**src/rtl/proc_control_fsm_pkg.sv**
```systemverilog
// Shared types and constants for the simple-processor control unit.
package proc_ctrl_pkg;

  typedef enum logic [1:0] {
    T0 = 2'd0,
    T1 = 2'd1,
    T2 = 2'd2,
    T3 = 2'd3
  } state_t;

  typedef enum logic [3:0] {
    OP_MV  = 4'b0000,
    OP_MVI = 4'b0001,
    OP_ADD = 4'b0010,
    OP_SUB = 4'b0011,
    OP_AND = 4'b0100,
    OP_OR  = 4'b0101,
    OP_XOR = 4'b0110
  } opcode_t;

  localparam logic [3:0] BUS_G    = 4'd8;
  localparam logic [3:0] BUS_DIN  = 4'd9;
  localparam logic [3:0] BUS_IDLE = 4'd15;

  localparam int unsigned OP_MSB = 9;
  localparam int unsigned OP_LSB = 6;
  localparam int unsigned RX_MSB = 5;
  localparam int unsigned RX_LSB = 3;
  localparam int unsigned RY_MSB = 2;
  localparam int unsigned RY_LSB = 0;

endpackage

```
**src/rtl/proc_control_fsm_dec3to8.sv**
```systemverilog
// Combinational 3-to-8 one-hot decoder with enable.
module dec3to8 (
  input  logic       en,
  input  logic [2:0] sel,
  output logic [7:0] y_c
);

  always_comb begin
    y_c = 8'd0;
    if (en) y_c[sel] = 1'b1;
  end

endmodule

```
**src/rtl/proc_control_fsm.sv**
```systemverilog
// Multi-cycle control unit: fetch on Run, then sequence T1-T3 per decoded opcode.
module proc_control_fsm
  import proc_ctrl_pkg::*;
#(
  parameter int unsigned IW   = 10,
  parameter int unsigned NREG = 8
) (
  input  logic            CLKb,
  input  logic            RSTb,
  input  logic            Run,
  input  logic [IW-1:0]   IR,
  output logic            IR_E,
  output logic [NREG-1:0] Rin,
  output logic            A_E,
  output logic            G_E,
  output logic [2:0]      ALU_op,
  output logic [3:0]      Bus_sel,
  output logic            Busy,
  output logic            Done
);

  state_t     state, next_state;
  logic [3:0] opc;
  logic [2:0] rx, ry;
  logic       is_alu;
  logic       rin_en;
  logic [7:0] rin_c;

  assign opc    = IR[OP_MSB:OP_LSB];
  assign rx     = IR[RX_MSB:RX_LSB];
  assign ry     = IR[RY_MSB:RY_LSB];
  assign is_alu = (opc >= OP_ADD) && (opc <= OP_XOR);

  // State advances on the falling edge; reset returns to T0 immediately.
  always_ff @(negedge CLKb or negedge RSTb) begin
    if (!RSTb) state <= T0;
    else       state <= next_state;
  end

  always_comb begin
    next_state = state;
    IR_E       = 1'b0;
    A_E        = 1'b0;
    G_E        = 1'b0;
    rin_en     = 1'b0;
    ALU_op     = 3'd0;
    Bus_sel    = BUS_IDLE;
    Done       = 1'b0;
    Busy       = (state != T0);
    unique case (state)
      T0: begin
        // Run is masked during reset so no fetch can be requested.
        IR_E = Run & RSTb;
        if (Run) next_state = T1;
      end
      T1: begin
        next_state = T0;
        if (opc == OP_MV) begin
          Bus_sel = {1'b0, ry};
          rin_en  = 1'b1;
          Done    = 1'b1;
        end else if (opc == OP_MVI) begin
          Bus_sel = BUS_DIN;
          rin_en  = 1'b1;
          Done    = 1'b1;
        end else if (is_alu) begin
          Bus_sel    = {1'b0, rx};
          A_E        = 1'b1;
          next_state = T2;
        end else begin
          Done = 1'b1;
        end
      end
      T2: begin
        Bus_sel    = {1'b0, ry};
        G_E        = 1'b1;
        ALU_op     = is_alu ? opc[2:0] : 3'd0;
        next_state = T3;
      end
      T3: begin
        Bus_sel    = BUS_G;
        rin_en     = 1'b1;
        Done       = 1'b1;
        next_state = T0;
      end
      default: next_state = T0;
    endcase
  end

  dec3to8 u_dec (
    .en  (rin_en),
    .sel (rx),
    .y_c (rin_c)
  );

  assign Rin = NREG'(rin_c);

  a_rin_onehot: assert property (@(negedge CLKb) disable iff (!RSTb) $onehot0(Rin));
  a_one_enable: assert property (@(negedge CLKb) disable iff (!RSTb)
                                 $onehot0({IR_E, A_E, G_E, |Rin}));
  a_done_pulse: assert property (@(negedge CLKb) disable iff (!RSTb) Done |=> !Done);

endmodule

```
**config.mk**
```make
export PLATFORM = asap7
export DESIGN_NAME = proc_control_fsm
export DESIGN_NICKNAME = d
export VERILOG_FILES = /design/src/rtl/proc_control_fsm_pkg.sv /design/src/rtl/proc_control_fsm_dec3to8.sv /design/src/rtl/proc_control_fsm.sv
export SDC_FILE = /design/constraint.sdc
export NUM_CORES = 1
export LEC_CHECK = 0
export BUFFER_PORTS_ARGS = -buffer_cell BUFx2_ASAP7_75t_R
export CAP_MARGIN = 25
export CORE_AREA = 1 1 5.1 5.3
export CORNER = WC
export CTS_CLUSTER_SIZE = 14
export DETAILED_ROUTE_END_ITERATION = 10
export DIE_AREA = 0 0 6.1 6.3
export PLACE_DENSITY = 0.72
export SYNTH_ARGS = -nofsm -noshare
export SYNTH_HDL_FRONTEND = slang
export SYNTH_HIERARCHICAL = 1
export SYNTH_MINIMUM_KEEP_SIZE = 0
export SYNTH_SLANG_ARGS = --single-unit
```
**constraint.sdc**
```tcl
# times in ps, capacitances in fF
create_clock -name CLKb -period 350 [get_ports CLKb]
set_clock_uncertainty 15 [all_clocks]
set_input_delay 17.5 -clock CLKb [delete_from_list [all_inputs] [get_ports CLKb]]
set_output_delay 17.5 -clock CLKb [all_outputs]
set_load 0.5 [all_outputs]
```
**asap7_excerpts/config.mk**
```make
# Some lines of asap7/config.mk
# The design's config.mk overrides what is set with ?=.
export DONT_USE_CELLS          = *x1p*_ASAP7* *xp*_ASAP7*
export DONT_USE_CELLS          += SDF* ICG*
export IO_PLACER_H             ?= M4
export IO_PLACER_V             ?= M5
export PLACE_DENSITY ?= 0.60
export MIN_ROUTING_LAYER       ?= M2
export MIN_CLK_ROUTING_LAYER   ?= M4
export MAX_ROUTING_LAYER       ?= M7
```
**asap7_excerpts/tech.lef**
```lef
# Some lines of asap7/lef/asap7_tech_1x_201209.lef
LAYER M2
  TYPE ROUTING ;
  DIRECTION HORIZONTAL ;
  WIDTH 0.018 ;
  PITCH 0.045 0.036 ;
END M2
LAYER M3
  TYPE ROUTING ;
  DIRECTION VERTICAL ;
  PITCH 0.036 ;
  WIDTH 0.018 ;
END M3
LAYER M4
  TYPE ROUTING ;
  DIRECTION HORIZONTAL ;
  PITCH 0.048 ;
  WIDTH 0.024 ;
END M4
LAYER M5
  TYPE ROUTING ;
  DIRECTION VERTICAL ;
  PITCH 0.048 ;
  WIDTH 0.024 ;
END M5
LAYER M6
  TYPE ROUTING ;
  DIRECTION HORIZONTAL ;
  PITCH 0.064 ;
  WIDTH 0.032 ;
END M6
LAYER M7
  TYPE ROUTING ;
  DIRECTION VERTICAL ;
  PITCH 0.064 ;
  WIDTH 0.032 ;
  TYPE ROUTING ;
  DIRECTION VERTICAL ;
END M7
# Some lines of asap7/lef/asap7sc7p5t_28_R_1x_220121a.lef
SITE asap7sc7p5t
  CLASS CORE ;
  SIZE 0.054 BY 0.270 ;
END asap7sc7p5t
```
**asap7_excerpts/setRC.tcl**
```tcl
# Some lines of asap7/setRC.tcl
# Resistance in kohm and capacitance in fF, per um of wire. Final timing uses extracted values instead.
set_layer_rc -layer M2 -resistance 4.62311E-02 -capacitance 1.84542E-01
set_layer_rc -layer M3 -resistance 3.63251E-02 -capacitance 1.53955E-01
set_layer_rc -layer M4 -resistance 2.03083E-02 -capacitance 1.89434E-01
set_layer_rc -layer M5 -resistance 1.93005E-02 -capacitance 1.71593E-01
set_layer_rc -layer M6 -resistance 1.18619E-02 -capacitance 1.76146E-01
set_layer_rc -layer M7 -resistance 1.25311E-02 -capacitance 1.47030E-01
set_wire_rc -signal -resistance 3.23151E-02 -capacitance 1.73323E-01
set_wire_rc -clock -resistance 5.13971E-02 -capacitance 1.44549E-01
```
**asap7_excerpts/cells.lib**
```liberty
/* An excerpt, not the whole library; the values are those that the flow read. It holds, for a
   selection of cell families, the type with the most instances after synthesis. The tables are
   samples, cut to their first index points. Units and nominal conditions, the same in each file,
   are given once. Other cells, attributes and tables are omitted. */
/* asap7/lib/NLDM/asap7sc7p5t_INVBUF_RVT_SS_nldm_220122.lib.gz */
library (asap7sc7p5t_INVBUF_RVT_SS_nldm_211120) {
  delay_model : table_lookup;
  capacitive_load_unit (1,ff);
  leakage_power_unit : "1pW";
  time_unit : "1ps";
  voltage_unit : "1V";
  nom_temperature : 100;
  nom_voltage : 0.63;
  operating_conditions (PVT_0P63V_100C) {
    process : 1;
    temperature : 100;
    voltage : 0.63;
  }
  cell (INVx1_ASAP7_75t_R) {
    area : 0.04374;
    leakage_power () {
      value : 707.158;
    }
    pin (Y) {
      direction : output;
      function : "!A";
      max_capacitance : 46.08;
    }
    pin (A) {
      direction : input;
      capacitance : 0.578766;
      rise_capacitance : 0.578766;
      fall_capacitance : 0.578112;
    }
  }
}
/* asap7/lib/NLDM/asap7sc7p5t_OA_RVT_SS_nldm_211120.lib.gz */
library (asap7sc7p5t_OA_RVT_SS_nldm_211120) {
  power_lut_template (power_template_7x7_x1) {
    variable_1 : input_transition_time;
    variable_2 : total_output_net_capacitance;
  }
  cell (OA211x2_ASAP7_75t_R) {
    area : 0.11664;
    leakage_power () {
      value : 2244.72;
    }
    pin (Y) {
      direction : output;
      function : "(A1 * B * C) + (A2 * B * C)";
      max_capacitance : 92.16;
      internal_power () {
        related_pin : "C";
        when : "(!A1 * A2 * B)";
        rise_power (power_template_7x7_x1) {
          index_1 ("5, 10, 20");
          index_2 ("1.44, 2.88");
          values ( \
            "0.144204, 0.147983", \
            "0.143526, 0.147316", \
            "0.142332, 0.146423" \
          );
        }
      }
    }
    pin (A1) {
      direction : input;
      capacitance : 0.452518;
      rise_capacitance : 0.450054;
      fall_capacitance : 0.452518;
    }
    pin (A2) {
      direction : input;
      capacitance : 0.481403;
      rise_capacitance : 0.481403;
      fall_capacitance : 0.480953;
    }
    pin (B) {
      direction : input;
      capacitance : 0.364942;
      rise_capacitance : 0.364942;
      fall_capacitance : 0.359935;
    }
    pin (C) {
      direction : input;
      capacitance : 0.375156;
      rise_capacitance : 0.375156;
      fall_capacitance : 0.368269;
    }
  }
}
/* asap7/lib/NLDM/asap7sc7p5t_SIMPLE_RVT_SS_nldm_211120.lib.gz */
library (asap7sc7p5t_SIMPLE_RVT_SS_nldm_211120) {
  power_lut_template (power_template_7x7_x1) {
    variable_1 : input_transition_time;
    variable_2 : total_output_net_capacitance;
  }
  cell (AND4x2_ASAP7_75t_R) {
    area : 0.11664;
    leakage_power () {
      value : 2312.82;
    }
    pin (Y) {
      direction : output;
      function : "(A * B * C * D)";
      max_capacitance : 92.16;
      internal_power () {
        related_pin : "D";
        rise_power (power_template_7x7_x1) {
          index_1 ("5, 10");
          index_2 ("1.44, 2.88, 5.76");
          values ( \
            "0.138167, 0.140158, 0.144334", \
            "0.137311, 0.139054, 0.14289" \
          );
        }
      }
    }
    pin (A) {
      direction : input;
      capacitance : 0.551918;
      rise_capacitance : 0.551509;
      fall_capacitance : 0.551918;
    }
    pin (B) {
      direction : input;
      capacitance : 0.510145;
      rise_capacitance : 0.510145;
      fall_capacitance : 0.500609;
    }
    pin (C) {
      direction : input;
      capacitance : 0.506516;
      rise_capacitance : 0.506516;
      fall_capacitance : 0.496073;
    }
    pin (D) {
      direction : input;
      capacitance : 0.524189;
      rise_capacitance : 0.524189;
      fall_capacitance : 0.512559;
    }
  }
}
```
Yosys cells after proc, flatten, opt, wreduce, memory -nomap -nowiden
Cells that the tools add are included.
- output and inout bits: 20
- input bits: 13
- logic and storage cells: 43
- register bits: 2
- mux-type cells: 27
- eq/ne operators: 5
- $lt $le $gt $ge: 4
- bitwise gates (word level): 1
- reduce and logical (&&, ||, !) cells: 5
- operators by type and width (cell ; count):
    two-way mux 1 bit ; 12
    two-way mux 4 bit ; 3
    one-hot mux 4 bit (3 select lines) ; 1
    two-way mux 2 bit ; 4
    two-way mux 8 bit ; 1
    one-hot mux 2 bit (4 select lines) ; 1
    two-way mux 3 bit ; 2
    == test 2 bit, second input constant ; 2
    == test 4 x 1 -> 1 bit, second input constant ; 1
    greater-or-equal comparator 4 x 2 -> 1 bit, second input constant ; 1
    less-or-equal comparator 4 x 3 -> 1 bit, second input constant ; 1
    zero test 4 bit ; 1
    less-than comparator 3 x 4 -> 1 bit, second input constant ; 1
    one-hot mux 1 bit (2 select lines) ; 2
    demux 1 bit (select 3 bit) ; 1
    greater-or-equal comparator 3 x 1 -> 1 bit, second input constant ; 1
    == test 2 x 1 -> 1 bit, second input constant ; 1
    logical AND 1 bit ; 2
    zero test 2 bit ; 1
    inequality test 2 bit, second input constant ; 1
    nonzero test 2 bit ; 1
    AND 1 bit ; 1

Longest topological paths before layout
- word-level depth: 6
- mapped depth: 4
- depth with buffers taken out: 3

Hierarchy
Netlist, hierarchy kept.
- modules (own cells, without submodules) (module ; times used ; area an instance (um^2) ; cells each ; seq. area each (um^2)):
    proc_control_fsm ; 1 ; 4.855 ; 46 ; 0.758
    dec3to8 ; 1 ; 1.181 ; 12 ; 0.000

Cells and area after synthesis, for the excerpt's cell types
- instances and area (library cell ; count ; total area (um^2)):
    INVx1 ; 7 ; 0.306
    AND4x2 ; 6 ; 0.700
    OA211x2 ; 3 ; 0.350
    other types (23) ; 42 ; 4.680
    all cells ; 58 ; 6.036

==> results.ini <==
[pwr]
pwr_density_cell_mw_per_mm2 = 8440
vdd.ir_drop.worst_uv = 3420
power_uw = 95.2
p_leak_uw = 0.164

[timing]
setup_violations = 20
hold_viol_final = 0
slew_violations = 0
slew_headroom = 0.730
worstMarginPinSlew_ps = 86.4
rsz0062_at_grt = yes
worst_slack_ps = -200

[route]
wire_per_inst_um = 1.29
drc = 0
wl_m3_um = 87
dr_total_vias = 752
wl_m2_um = 58
detail_route.first_pass.iterations = 3
ant_nets = 0
totalWireLength_um = 180
drt_iter0_markers = 8
wl_m4_um = 19
vias_per_cell = 5.37

[floorplanning]
die-area_um2 = 38.4
die_w_um = 6.10
core-area_um2 = 16.4
initial_core_util = 0.368
num_io_pins = 33
die_y_um = 6.30
row_count = 15

[cells_and_area]
antenna_cells = 0
fin_cells = 140
nNetsFinal = 125
fill_cells = 103
largestRegisters = state x2
syn2layout_area_growth_pct = 86.7
regArea_um2 = 0.758
top_register = state
layout-drive-gt1-share = 0.709
multi_input_area_um2 = 4.62
largest_reg_flops = 2

[setup_path]
crit_required_ps = 318
cp_num_cells = 4
reg2regPathDepth = 5
max_stage_delay_ps = 101
arrival_ps = 518
endpoint_kind = output pin
crit_fanout = 8
critPathTopFamily = flip-flops
worst_path_max_delay_cell = DFFASRHQNx1
cp_cell_sequence = BUFx6f -> AOI21x1 -> AND4x2 -> BUFx3
crit_type = reg -> out
worst_setup_path_start_kind = flip-flop
critPathBufInv = 2

[clock_network]
clk_latency_ps = 66
cts_buffers = 3
cts_root_buf = BUFx2
clock_path_buffers = 2
cts_tree = done
htreeDepth = 1
clkTransAtPathRegs_ps = 14
cts.sinks = 2

[run_status]
status = finished with violations
violations = setup timing

[global_route]
grt_max_degree = 9
grt_pass1_vias = 789
grt_pass1_wl_um = 285
overflow = 0
grt_util_all_layers = 0.0594

[worst_hold_path]
hp-class = in -> out
min_path_cells = 3

[yosys]
ys.flop_type = DFFASRHQNx1
seq_area_frac_synth = 0.126
synth_common_cells = INVx1, AND4x2, AND3x1
synthesis.area_um2 = 6.04
synth_top_area_frac = 0.126
synth_area_leader_cell = DFFASRHQNx1
synth.most_common_cell = INVx1
synth_area_leaders = DFFASRHQNx1, AND4x2, AND3x1
synth_cell_types = 26
synth-seq-cells = 2
ys_warn_count = 33
synth_cells = 58
async_flop_share = 1.00
postSynthAreaPerCell_um2 = 0.104

[placement]
pre_cts_slack_ps = -133
place.gp.congestion = 0.510
dp_hpwl_um = 148
port_buffers = 32
dpl.cell_count = 131

[flow_run]
maxCapViolCount = 0

## per-layer routing
| layer | global-route usage | share of wire | vias up |
|---|---|---|---|
| M7 | 0 | 0 | - |
| M5 | 0.0490 | 0.083 | 0 |
| M2 | 0.0950 | 0.32 | 368 |
| M6 | 0 | 0 | 0 |
| M1 | - | - | 311 |
| M4 | 0.0333 | 0.11 | 23 |
| M3 | 0.116 | 0.48 | 50 |
## kinds of logic (layout without fill, tap and decap cells)
kind of cell	count (synthesis)	after routing	share of synthesized area
flops	2	2	0.126
compound gates	14	14	0.271
buf+inv	13	64	0.130
other cells	1	2	0.00725
simple gates	28	28	0.466
## tightest hold or removal path: cells and delay by family
family	cells	cell delay [ps]
and+or+nand+nor	1	23
buffers and inverters	2	49
## layout make-up
class,count,share of cell area
Clock inverter,2,0.00776
Inverter,9,0.0440
Tap cell,30,0.0776
Timing Repair Buffer,50,0.366
Tie cell,2,0.00776
Sequential cell,2,0.0673
Multi-Input combinational cell,42,0.410
Clock buffer,3,0.0194
## what timing repair did
action / 4_1_cts / 5_1_grt
hold buffers: 0 / 0
pin swaps: 2 / 0
setup buffers: 5 / 0
gates resized for setup: 26 / 1
setup endpoints to repair: 20 / 20
endpoints found under the hold margin: 0 / 0
## power breakdown
part / leakage (µW) / switching [µW] / internal (µW)
clock: 0.00354 / 4.51 / 7.53
sequential: 0.00446 / 2.81 / 8.02
combinational: 0.156 / 28.7 / 43.4
## cells in the final DEF, fill, tap and decap left out, drive strengths merged
| master | n |
|---|---|
| TIEHI | 2 |
| OR2 | 3 |
| AND3 | 7 |
| NAND2 | 1 |
| INV | 11 |
| AND2 | 3 |
| OR3 | 3 |
| AND4 | 7 |
| AOI21 | 1 |
| OA211 | 3 |
| NOR3 | 1 |
| OA21 | 2 |
| OAI22 | 1 |
| OR4 | 1 |
| AO21 | 2 |
| BUF | 53 |
| AO221 | 2 |
| OAI21 | 3 |
| DFFASRHQN | 2 |
| NOR2 | 2 |
## per-stage QoR
| step | setup TNS [ps] | hold WS (ps) | utilization | instance area [µm²] |
|---|---|---|---|---|
| after detailed placement | -2468 | 94.5 | 0.611 | 10.0 |
| final | -3809 | 92.0 | 0.687 | 11.3 |
| after global routing | -4040 | 94.5 | 0.687 | 11.3 |
| after floorplan | -1529 | 37.3 | - | 6.11 |
| after CTS | -3795 | 92.4 | 0.684 | 11.2 |
| after global placement | -2422 | 94.4 | 0.611 | 10.0 |
## final timing paths
| path | start | slack, ps | end |
|---|---|---|---|
| worst max-delay path | state[0] | -200 | Rin[5] |
| worst min-delay path | Run | 92 | IR_E |
| worst max register to register | state[0] | 43 | state[1] |
| worst min register to register | state[1] | 126 | state[0] |
| max in group asynchronous | RSTb | 201 | state[1] |
| min in group asynchronous | RSTb | 100 | state[0] |
Power figures use the tool's default switching activity.
